**config.mk**
```make
export PLATFORM = asap7
export DESIGN_NAME = pipeline_hazard_ctrl_flat
export DESIGN_NICKNAME = d
export VERILOG_FILES = /design/src/rtl/pipeline_hazard_ctrl_if.sv /design/src/rtl/pipeline_hazard_ctrl.sv /design/src/flat_wrapper.sv
export SDC_FILE = /design/constraint.sdc
export NUM_CORES = 1
export LEC_CHECK = 0
export BUFFER_PORTS_ARGS = -buffer_cell BUFx2_ASAP7_75t_R
export CAP_MARGIN = 15
export CELL_PAD_IN_SITES_DETAIL_PLACEMENT = 1
export CELL_PAD_IN_SITES_GLOBAL_PLACEMENT = 2
export CORE_UTILIZATION = 35
export CORNER = TC
export DETAILED_ROUTE_END_ITERATION = 10
export PLACE_DENSITY = 0.81
export REMOVE_ABC_BUFFERS = 1
export SLEW_MARGIN = 20
export SYNTH_ARGS = -nofsm -noshare
export SYNTH_HDL_FRONTEND = slang
export SYNTH_SLANG_ARGS = --single-unit
```
**constraint.sdc**
```tcl
# times in ps, capacitances in fF
create_clock -name clk -period 335 [get_ports clk]
set_input_delay 67 -clock clk [delete_from_list [all_inputs] [get_ports clk]]
set_output_delay 67 -clock clk [all_outputs]
set_load 2 [all_outputs]
```
**src/rtl/pipeline_hazard_ctrl_if.sv**
```systemverilog
// ID-stage decode and pipeline-control bundle for the 5-stage pipeline sequencer.
// master: decode/pipeline side; slave: the hazard controller.
interface pipeline_hazard_ctrl_if #(
    parameter int REG_W = 4,
    parameter int CNT_W = 16
);
    logic             id_valid;
    logic [REG_W-1:0] id_read_reg0;
    logic [REG_W-1:0] id_read_reg1;
    logic             id_uses_r1;
    logic             id_write;
    logic [REG_W-1:0] id_write_reg;
    logic             id_mem_to_reg;
    logic             id_start;
    logic             ex_branch_taken;

    logic             pc_write_en;
    logic             ifid_write_en;
    logic             ifid_flush;
    logic             idex_bubble;
    logic [1:0]       fwd_a;
    logic [1:0]       fwd_b;
    logic             halted;
    logic [CNT_W-1:0] stall_count;

    modport master (
        output id_valid, id_read_reg0, id_read_reg1, id_uses_r1, id_write,
               id_write_reg, id_mem_to_reg, id_start, ex_branch_taken,
        input  pc_write_en, ifid_write_en, ifid_flush, idex_bubble,
               fwd_a, fwd_b, halted, stall_count
    );

    modport slave (
        input  id_valid, id_read_reg0, id_read_reg1, id_uses_r1, id_write,
               id_write_reg, id_mem_to_reg, id_start, ex_branch_taken,
        output pc_write_en, ifid_write_en, ifid_flush, idex_bubble,
               fwd_a, fwd_b, halted, stall_count
    );
endinterface

```
**src/rtl/pipeline_hazard_ctrl.sv**
```systemverilog
// Hazard sequencer for the IF/ID/EX/MEM/WB pipeline: destination scoreboard,
// operand forwarding, load-use stall, branch flush and halt drain.
module pipeline_hazard_ctrl #(
    parameter int REG_W     = 4,
    parameter int DRAIN_CYC = 3,
    parameter int CNT_W     = 16
) (
    input  logic                   clk,
    input  logic                   rst_n,
    pipeline_hazard_ctrl_if.slave  bus
);
    localparam int DW = (DRAIN_CYC > 1) ? $clog2(DRAIN_CYC + 1) : 1;
    localparam logic [DW-1:0] DRAIN_LAST = DW'(DRAIN_CYC - 1);

    typedef enum logic [1:0] {
        ST_RUN    = 2'd0,
        ST_DRAIN  = 2'd1,
        ST_HALTED = 2'd2
    } state_e;

    state_e           state_q, state_d;
    logic [DW-1:0]    drain_cnt_q, drain_cnt_d;
    logic [CNT_W-1:0] stall_count_q, stall_count_d;
    logic             halted_q, halted_d;
    // WB has no consumer (no WB->ID forward path), so only EX and MEM slots are kept.
    logic             ex_valid_q, ex_valid_d;
    logic [REG_W-1:0] ex_dest_q, ex_dest_d;
    logic             ex_load_q, ex_load_d;
    logic             mem_valid_q, mem_valid_d;
    logic [REG_W-1:0] mem_dest_q, mem_dest_d;

    logic             run_s, load_use_s, branch_s, stall_s, halt_s, issue_s;
    logic             pc_write_en_s, ifid_write_en_s, ifid_flush_s, idex_bubble_s;
    logic [1:0]       fwd_a_s, fwd_b_s;

    function automatic logic [1:0] fwd_sel(
        input logic [REG_W-1:0] src,
        input logic             ex_v,
        input logic             ex_ld,
        input logic [REG_W-1:0] ex_d,
        input logic             mem_v,
        input logic [REG_W-1:0] mem_d
    );
        logic [1:0] sel;
        sel = 2'b00;
        if (ex_v && !ex_ld && (ex_d == src)) begin
            sel = 2'b01;
        end else if (mem_v && (mem_d == src)) begin
            sel = 2'b10;
        end else begin
            sel = 2'b00;
        end
        return sel;
    endfunction

    // Hazard qualification; a taken branch wins over stall and halt.
    always_comb begin
        run_s      = (state_q == ST_RUN);
        load_use_s = run_s && bus.id_valid && ex_valid_q && ex_load_q &&
                     ((ex_dest_q == bus.id_read_reg0) ||
                      (bus.id_uses_r1 && (ex_dest_q == bus.id_read_reg1)));
        branch_s   = run_s && bus.ex_branch_taken;
        stall_s    = load_use_s && !branch_s;
        halt_s     = run_s && bus.id_valid && bus.id_start && !branch_s && !load_use_s;
        issue_s    = run_s && bus.id_valid && !bus.id_start && !branch_s && !load_use_s;
    end

    // Pipeline controls from current state and ID contents.
    always_comb begin
        pc_write_en_s   = 1'b1;
        ifid_write_en_s = 1'b1;
        ifid_flush_s    = 1'b0;
        idex_bubble_s   = 1'b0;
        fwd_a_s         = 2'b00;
        fwd_b_s         = 2'b00;
        case (state_q)
            ST_RUN: begin
                if (branch_s) begin
                    ifid_flush_s  = 1'b1;
                    idex_bubble_s = 1'b1;
                end else if (stall_s) begin
                    pc_write_en_s   = 1'b0;
                    ifid_write_en_s = 1'b0;
                    idex_bubble_s   = 1'b1;
                end else begin
                    idex_bubble_s = 1'b0;
                end
                if (bus.id_valid) begin
                    fwd_a_s = fwd_sel(bus.id_read_reg0, ex_valid_q, ex_load_q, ex_dest_q,
                                      mem_valid_q, mem_dest_q);
                    if (bus.id_uses_r1) begin
                        fwd_b_s = fwd_sel(bus.id_read_reg1, ex_valid_q, ex_load_q, ex_dest_q,
                                          mem_valid_q, mem_dest_q);
                    end else begin
                        fwd_b_s = 2'b00;
                    end
                end else begin
                    fwd_a_s = 2'b00;
                    fwd_b_s = 2'b00;
                end
            end
            ST_DRAIN, ST_HALTED: begin
                pc_write_en_s   = 1'b0;
                ifid_write_en_s = 1'b0;
                idex_bubble_s   = 1'b1;
            end
            default: begin
                pc_write_en_s   = 1'b0;
                ifid_write_en_s = 1'b0;
                idex_bubble_s   = 1'b1;
            end
        endcase
    end

    // Next-state: scoreboard shift, drain sequencing, stall counter.
    always_comb begin
        state_d       = state_q;
        drain_cnt_d   = drain_cnt_q;
        stall_count_d = stall_count_q;
        ex_valid_d    = issue_s && bus.id_write;
        ex_dest_d     = bus.id_write_reg;
        ex_load_d     = bus.id_mem_to_reg;
        mem_valid_d   = ex_valid_q;
        mem_dest_d    = ex_dest_q;
        case (state_q)
            ST_RUN: begin
                if (halt_s) begin
                    state_d     = ST_DRAIN;
                    drain_cnt_d = {DW{1'b0}};
                end else begin
                    state_d = ST_RUN;
                end
            end
            ST_DRAIN: begin
                if (drain_cnt_q == DRAIN_LAST) begin
                    state_d = ST_HALTED;
                end else begin
                    drain_cnt_d = drain_cnt_q + {{(DW-1){1'b0}}, 1'b1};
                end
            end
            ST_HALTED: state_d = ST_HALTED;
            default:   state_d = ST_RUN;
        endcase
        if (stall_s && (stall_count_q != {CNT_W{1'b1}})) begin
            stall_count_d = stall_count_q + {{(CNT_W-1){1'b0}}, 1'b1};
        end else begin
            stall_count_d = stall_count_q;
        end
        halted_d = (state_d == ST_HALTED);
    end

    // State registers with synchronous active-low reset.
    always_ff @(posedge clk) begin
        if (!rst_n) begin
            state_q       <= ST_RUN;
            drain_cnt_q   <= {DW{1'b0}};
            stall_count_q <= {CNT_W{1'b0}};
            halted_q      <= 1'b0;
            ex_valid_q    <= 1'b0;
            ex_dest_q     <= {REG_W{1'b0}};
            ex_load_q     <= 1'b0;
            mem_valid_q   <= 1'b0;
            mem_dest_q    <= {REG_W{1'b0}};
        end else begin
            state_q       <= state_d;
            drain_cnt_q   <= drain_cnt_d;
            stall_count_q <= stall_count_d;
            halted_q      <= halted_d;
            ex_valid_q    <= ex_valid_d;
            ex_dest_q     <= ex_dest_d;
            ex_load_q     <= ex_load_d;
            mem_valid_q   <= mem_valid_d;
            mem_dest_q    <= mem_dest_d;
        end
    end

    assign bus.pc_write_en   = pc_write_en_s;
    assign bus.ifid_write_en = ifid_write_en_s;
    assign bus.ifid_flush    = ifid_flush_s;
    assign bus.idex_bubble   = idex_bubble_s;
    assign bus.fwd_a         = fwd_a_s;
    assign bus.fwd_b         = fwd_b_s;
    assign bus.halted        = halted_q;
    assign bus.stall_count   = stall_count_q;
endmodule

```
**src/flat_wrapper.sv**
```systemverilog
// flat-port wrapper written by rule: the top's interface ports become plain ports
module pipeline_hazard_ctrl_flat 
#(
    parameter int REG_W     = 4,
    parameter int DRAIN_CYC = 3,
    parameter int CNT_W     = 16
)
  (clk, rst_n, bus_id_valid, bus_id_read_reg0, bus_id_read_reg1, bus_id_uses_r1, bus_id_write, bus_id_write_reg, bus_id_mem_to_reg, bus_id_start, bus_ex_branch_taken, bus_pc_write_en, bus_ifid_write_en, bus_ifid_flush, bus_idex_bubble, bus_fwd_a, bus_fwd_b, bus_halted, bus_stall_count);
  pipeline_hazard_ctrl_if #(.REG_W(REG_W), .CNT_W(CNT_W)) bus_i ();
  input  logic clk;
  input  logic rst_n;
  input wire logic [$bits(bus_i.id_valid)-1:0] bus_id_valid;
  input wire logic [$bits(bus_i.id_read_reg0)-1:0] bus_id_read_reg0;
  input wire logic [$bits(bus_i.id_read_reg1)-1:0] bus_id_read_reg1;
  input wire logic [$bits(bus_i.id_uses_r1)-1:0] bus_id_uses_r1;
  input wire logic [$bits(bus_i.id_write)-1:0] bus_id_write;
  input wire logic [$bits(bus_i.id_write_reg)-1:0] bus_id_write_reg;
  input wire logic [$bits(bus_i.id_mem_to_reg)-1:0] bus_id_mem_to_reg;
  input wire logic [$bits(bus_i.id_start)-1:0] bus_id_start;
  input wire logic [$bits(bus_i.ex_branch_taken)-1:0] bus_ex_branch_taken;
  output wire logic [$bits(bus_i.pc_write_en)-1:0] bus_pc_write_en;
  output wire logic [$bits(bus_i.ifid_write_en)-1:0] bus_ifid_write_en;
  output wire logic [$bits(bus_i.ifid_flush)-1:0] bus_ifid_flush;
  output wire logic [$bits(bus_i.idex_bubble)-1:0] bus_idex_bubble;
  output wire logic [$bits(bus_i.fwd_a)-1:0] bus_fwd_a;
  output wire logic [$bits(bus_i.fwd_b)-1:0] bus_fwd_b;
  output wire logic [$bits(bus_i.halted)-1:0] bus_halted;
  output wire logic [$bits(bus_i.stall_count)-1:0] bus_stall_count;
  assign bus_i.id_valid = bus_id_valid;
  assign bus_i.id_read_reg0 = bus_id_read_reg0;
  assign bus_i.id_read_reg1 = bus_id_read_reg1;
  assign bus_i.id_uses_r1 = bus_id_uses_r1;
  assign bus_i.id_write = bus_id_write;
  assign bus_i.id_write_reg = bus_id_write_reg;
  assign bus_i.id_mem_to_reg = bus_id_mem_to_reg;
  assign bus_i.id_start = bus_id_start;
  assign bus_i.ex_branch_taken = bus_ex_branch_taken;
  assign bus_pc_write_en = bus_i.pc_write_en;
  assign bus_ifid_write_en = bus_i.ifid_write_en;
  assign bus_ifid_flush = bus_i.ifid_flush;
  assign bus_idex_bubble = bus_i.idex_bubble;
  assign bus_fwd_a = bus_i.fwd_a;
  assign bus_fwd_b = bus_i.fwd_b;
  assign bus_halted = bus_i.halted;
  assign bus_stall_count = bus_i.stall_count;
  pipeline_hazard_ctrl #(.REG_W(REG_W), .DRAIN_CYC(DRAIN_CYC), .CNT_W(CNT_W)) u_core (.clk(clk), .rst_n(rst_n), .bus(bus_i));
endmodule
```
* After elaboration in Yosys (flattened, before gate mapping)
Cells that the tools add are included.
Cells by class: reductions and logical operators 28, equality and inequality tests 11, muxes and demuxes 23, add/subtract/negate cells 2
Operators with widths (number):
- 2-to-1 mux 2 bit | 12
- logical AND 1 bit | 20
- adder 16 x 1 -> 16 bit, second input constant | 1
- == test 4 bit | 4
- inequality test 16 bit, second input constant | 1
- 2-to-1 mux 1 bit | 9
- == test 2 bit, second input constant | 3
- case mux 2 bit (3 select lines) | 1
- logical NOT 1 bit | 4
- inequality test 2 bit, second input constant | 2
- case mux 2 bit (2 select lines) | 1
- AND reduction 3 bit | 1
- adder 2 x 1 -> 2 bit, second input constant | 1
- == test 2 x 1 -> 1 bit, second input constant | 1
- logical NOT 2 bit | 1
- nonzero test 2 bit | 1
- logical OR 1 bit | 1
Storage, ports and cells: word-level logic and storage cells 73, output and inout bits 25, input bits 20, bits in registers 32

* Longest topological paths before layout
depth after elaboration 10, depth in mapped cells 7, gate-level depth less buffers 5

* Least setup slack after synthesis
Ideal clock, no wire load.
kind reg2out, start point reg u_core.ex_dest_q[1], end point out bus_pc_write_en, cell stages (with the launch flop) 7, data required time 268.0 ps, arrival time 273.6 ps, slack -5.6 ps, buffers on the path 2, path through DFFHQNx1 XNOR2x2 OR5x1 AOI211x1 BUFx3 NOR2x1 BUFx2
Between the ends: cells in the longest elaborated chain, start to end 8, elaborated cells on any way between the ends 9, classes of those cells eq/ne: 2; mux: 3; reduce/logical: 4
Ends and longest elaborated chain:
- start: declaration | RTL line pipeline_hazard_ctrl.sv:27 | logic [REG_W-1:0] ex_dest_q, ex_dest_d;
- start signal: assignment | RTL line pipeline_hazard_ctrl.sv:160 | ex_dest_q <= {REG_W{1'b0}};
- start signal: assignment | RTL line pipeline_hazard_ctrl.sv:170 | ex_dest_q <= ex_dest_d;
- == test 4 bit | RTL line pipeline_hazard_ctrl.sv:61 | (bus.id_uses_r1 && (ex_dest_q == bus.id_read_reg1)));
- logical AND 1 bit | RTL line pipeline_hazard_ctrl.sv:61
- logical OR 1 bit (*) | RTL line pipeline_hazard_ctrl.sv:60 | ((ex_dest_q == bus.id_read_reg0) ||
- logical AND 1 bit (*) | RTL line pipeline_hazard_ctrl.sv:59 | load_use_s = run_s && bus.id_valid && ex_valid_q && ex_load_q &&
- logical AND 1 bit (*) | RTL line pipeline_hazard_ctrl.sv:63 | stall_s = load_use_s && !branch_s;
- 2-to-1 mux 1 bit (*) (3 in a row)
- end: declaration | RTL line flat_wrapper.sv:21 | output wire logic [$bits(bus_i.pc_write_en)-1:0] bus_pc_write_en;
Every way passes the cells marked *; elsewhere a longest branch is shown, timed or not.

* Worst setup path in the final report
start point reg u_core.ex_dest_q[1], end point out bus_fwd_b[1]
Between the ends: cells in the longest elaborated chain, start to end 6
Ends and longest elaborated chain:
- == test 4 bit | RTL line pipeline_hazard_ctrl.sv:46 | if (ex_v && !ex_ld && (ex_d == src)) begin
- logical AND 1 bit | RTL line pipeline_hazard_ctrl.sv:46
- 2-to-1 mux 2 bit | RTL line pipeline_hazard_ctrl.sv:46
- 2-to-1 mux 2 bit | RTL line pipeline_hazard_ctrl.sv:91 | if (bus.id_uses_r1) begin
- 2-to-1 mux 2 bit | RTL line pipeline_hazard_ctrl.sv:88 | if (bus.id_valid) begin
- 2-to-1 mux 2 bit | RTL line pipeline_hazard_ctrl.sv:76 | case (state_q)
- end: declaration | RTL line flat_wrapper.sv:26 | output wire logic [$bits(bus_i.fwd_b)-1:0] bus_fwd_b;
No other way between the ends.

==> metrics.md <==
| Metric | Value |
|---|---|
| Hold endpoint | u_core.ex_dest_q[2]$_SDFF_PN0_ |
| Fmax | 2810 MHz |
| GP Congestion | 0.546 |
| Max Root-Sink Buffers | 2 |
| ANT nets after route | 0 |
| Clk slew on worst S/H paths | 29 ps |
| Reg2reg end | u_core.bus.stall_count[14]$_SDFFE_PN0P_ |
| Area delta synth->final | 26.1% |
| WP data required | 268 ps |
| Maxcap violations | 0 |
| Synth unique cells | 32 |
| Grt total ovfl | 0 |
| Ant. Diodes | 0 |
| Failing checks | negative setup slack |
| Critical path type | flop to output port |
| Setup_tns | -109 ps |
| Crit path time final | 355 ps |
| # clock sinks | 31 |
| IR drop worst, VDD | 1.73 mV |
| Worst path most repeated cell | BUFx3 |
| DRC Markers | 0 |
| Vias | 2,070 |
| Slew of the pin with the lowest slew margin | 84.7 ps |
| Number of H-tree levels | 2 |
| DP Cell Count | 320 |
| Synthesized cell area | 27.5 µm² |
| RSZ-0062 raised after global routing | true |
| PortBufs | 44 |
| TritonRoute pass-1 iters | 3 |
| CTS Hold Bufs | 0 |
| # fillers | 530 |
| Syn. warnings | 1 |
| Critical Path Slowest Stage Cell | DFFHQNx1 |
| Core footprint | 76.0 µm² |
| Crit-path max cell delay | 65 ps |
| CTS Buf Count | 5 |
| Relative slew slack | 73.5% |
| Final Cycle Share | 106% |
| Via density | 6.05 |
| PD cells | 6230 mW/mm² |
| Die Wd | 10.9 µm |
| Total die area | 118 µm² |
| Post-DP HPWL | 448 µm |
| Drt total wl | 580 µm |
| Area of the multi-input gates | 16.3 µm² |
| Slew Limit Fails | 0 |
| Status | finished, violations left |
| Hold Path Class | input pin to flop |
| Pre-CTS setup slack | 8.97 ps |
| Max FO, Critical Path | 4 |
| GRT Util Overall | 6.16% |
| Yosys reg bits | 31 |
| Wire length per cell | 1.70 µm |
| Share of cells above drive strength 1 | 46.8% |
| Nature of the critical path startpoint | flop |
| Vias in the first global route | 2,126 |
| Crit Reg-Reg Startpoint | u_core.ex_dest_q[3]$_SDFF_PN0_ |
| Register area | 9.07 µm² |
| Hold Fails Final Rpt | 0 |
| Sequential share of the synthesized area | 32.9% |
| Worst Hold Launch | bus_id_write_reg[2] |
| R2r setup slk | 20 ps |
| Starting Density | 36.2% |
| Buffers & Inverters on Critical Path | 3 |
| Clock Latency Late Sink | 51 ps |
| Worst Reg-to-Reg Cells | 8 |
| 1st-iter DRT viols | 58 |
| CP arrival | 288 ps |
| Largest net degree at the start of global routing | 23 |
| Tot Pwr | 0.000216 W |
| PnR worst setup slack | -20.3 ps |
| TritonCTS clock tree | built |
| CP Capture Type | output port |
| Root buf cell | BUFx2 |
| Nets | 297 |
| Io pins | 45 |
| Cells after synthesis | 212 |
| Final setup violating endpoints | 7 |
| Non-filler instance count after layout | 342 |
| Cell leakage power | 31.5 nW |
| Die Y | 10.9 µm |
| Final Skew | 4.39 ps |
| Cell Chain, Critical Path | BUFx3 -> XOR2x2 -> AND4x2 -> INVx1 -> OR3x1 -> AND4x1 -> BUFx3 |
| First-pass GRT wire length | 968 µm |
| Syn Area/Cell | 0.130 µm² |
| CP top delay family | simple AND/OR/NAND/NOR gates |
| Row count | 32 |
| Hold path depth | 2 |
registers in the layout, summed over array words and instances (netlist names):
name	flops
u_core.bus.stall_count	16
u_core.ex_dest_q	4
u_core.mem_dest_q	4
u_core.drain_cnt_q	2
u_core.bus.halted	1
u_core.ex_load_q	1
u_core.ex_valid_q	1
u_core.mem_valid_q	1
u_core.state_q	1
layer usage:
layer  share of wire [%]  up-vias  GRT usage [%]  wire length, µm
M7                     0        -              0                0
M2                    44     1113           14.2              258
M4                   5.3       26           2.01               31
M5                   3.1        0           1.88               18
M6                     0        0              0                0
M3                    47       77           11.9              270
M1                     -      854              -                -
report_power, final:
group	leakage (nW)	internal [W]	total (W)	switching (W)
combinational	23.9	0.0000217	0.0000363	0.0000146
sequential	6.96	0.000111	0.000113	0.00000241
clock	0.682	0.0000289	0.0000666	0.0000376
total	31.5	0.000161	0.000216	0.0000546
Yosys cell counts (all sizes together):
master	count	area, µm²
AND5	5	0.583
AO32	1	0.117
AO31	2	0.467
OAI21	4	0.467
NOR3	1	0.160
AND4	9	0.919
OR4	6	0.612
AO21	11	0.962
OA21	7	0.714
INV	30	1.31
OA211	7	0.816
BUF	9	0.831
AO211	1	0.233
OR3	5	0.437
AND3	15	1.31
DFFHQN	31	9.04
AND2	10	0.875
OR5	2	0.233
NAND2	9	0.787
XNOR2	8	1.33
NOR2	13	1.14
AOI21	1	0.117
XOR2	16	2.57
OA31	2	0.437
OR2	2	0.175
AOI221	1	0.204
NAND3	1	0.160
AO221	1	0.146
AOI211	2	0.350
metrics by stage:
stage / utilization [%] / hold slack, ps / instance area (µm²)
after floorplan: - / 61.0 / 26.7
after global placement: 42.8 / 68.7 / 32.6
after detailed placement: 42.8 / 69.4 / 32.6
after CTS: 45.3 / 28.7 / 34.5
after global routing: 45.6 / 26.5 / 34.7
final: 45.6 / 30.1 / 34.7
kinds of logic (layout without fill, tap and decap cells):
family	after synthesis	after routing	share of synthesized area (%)
AND/OR/NAND/NOR	78	78	26.9
AO/OA/AOI/OAI	40	40	18.3
flip-flops	31	31	32.9
XOR/XNOR	24	24	14.2
buffers and inverters	39	105	7.79
worst max path at each step:
stage / startpoint / to / slack (ps) / cells past startpoint
global route: u_core.ex_dest_q[1]$_SDFF_PN0_ / bus_fwd_b[1] / -34 / 7
finish: u_core.ex_dest_q[1]$_SDFF_PN0_ / bus_fwd_b[1] / -20 / 7
floorplan: u_core.ex_dest_q[1]$_SDFF_PN0_ / bus_ifid_write_en / -67 / 4
global placement: bus_id_read_reg1[1] / u_core.bus.stall_count[14]$_SDFFE_PN0P_ / 15 / 7
CTS: u_core.ex_dest_q[1]$_SDFF_PN0_ / bus_fwd_b[1] / -24 / 7
detailed placement: bus_id_read_reg1[1] / u_core.bus.stall_count[14]$_SDFFE_PN0P_ / 9 / 7
layout by cell type (no fill, tap or decap), types with 3 or more instances in the layout:
cell type	instances
INVx1	30
OR4x1	6
OAI21x1	4
AO21x1	11
AND2x2	10
XNOR2x2	5
OA211x2	7
XOR2x2	16
AND5x1	5
XNOR2x1	3
NOR2x1	13
AND4x1	8
OA21x2	7
AND3x1	15
DFFHQNx1	29
OR3x1	5
BUFx2	43
BUFx3	28
NAND2x1	9
area by class of cell:
cell class / instances / share of cell area [%]
repair buffers: 67 / 15.7
inverters: 30 / 3.78
flip-flops and latches: 31 / 26.1
well taps: 64 / 5.38
multi-input cells: 142 / 47.1
clock buffers: 8 / 1.93
what timing repair did:
action,in CTS,in global routing
pin swaps,7,1
gates resized for setup,10,1
endpoints found under the setup margin,7,7
setup buffers,12,2
No activity file was read; power rests on OpenSTA's default activity.
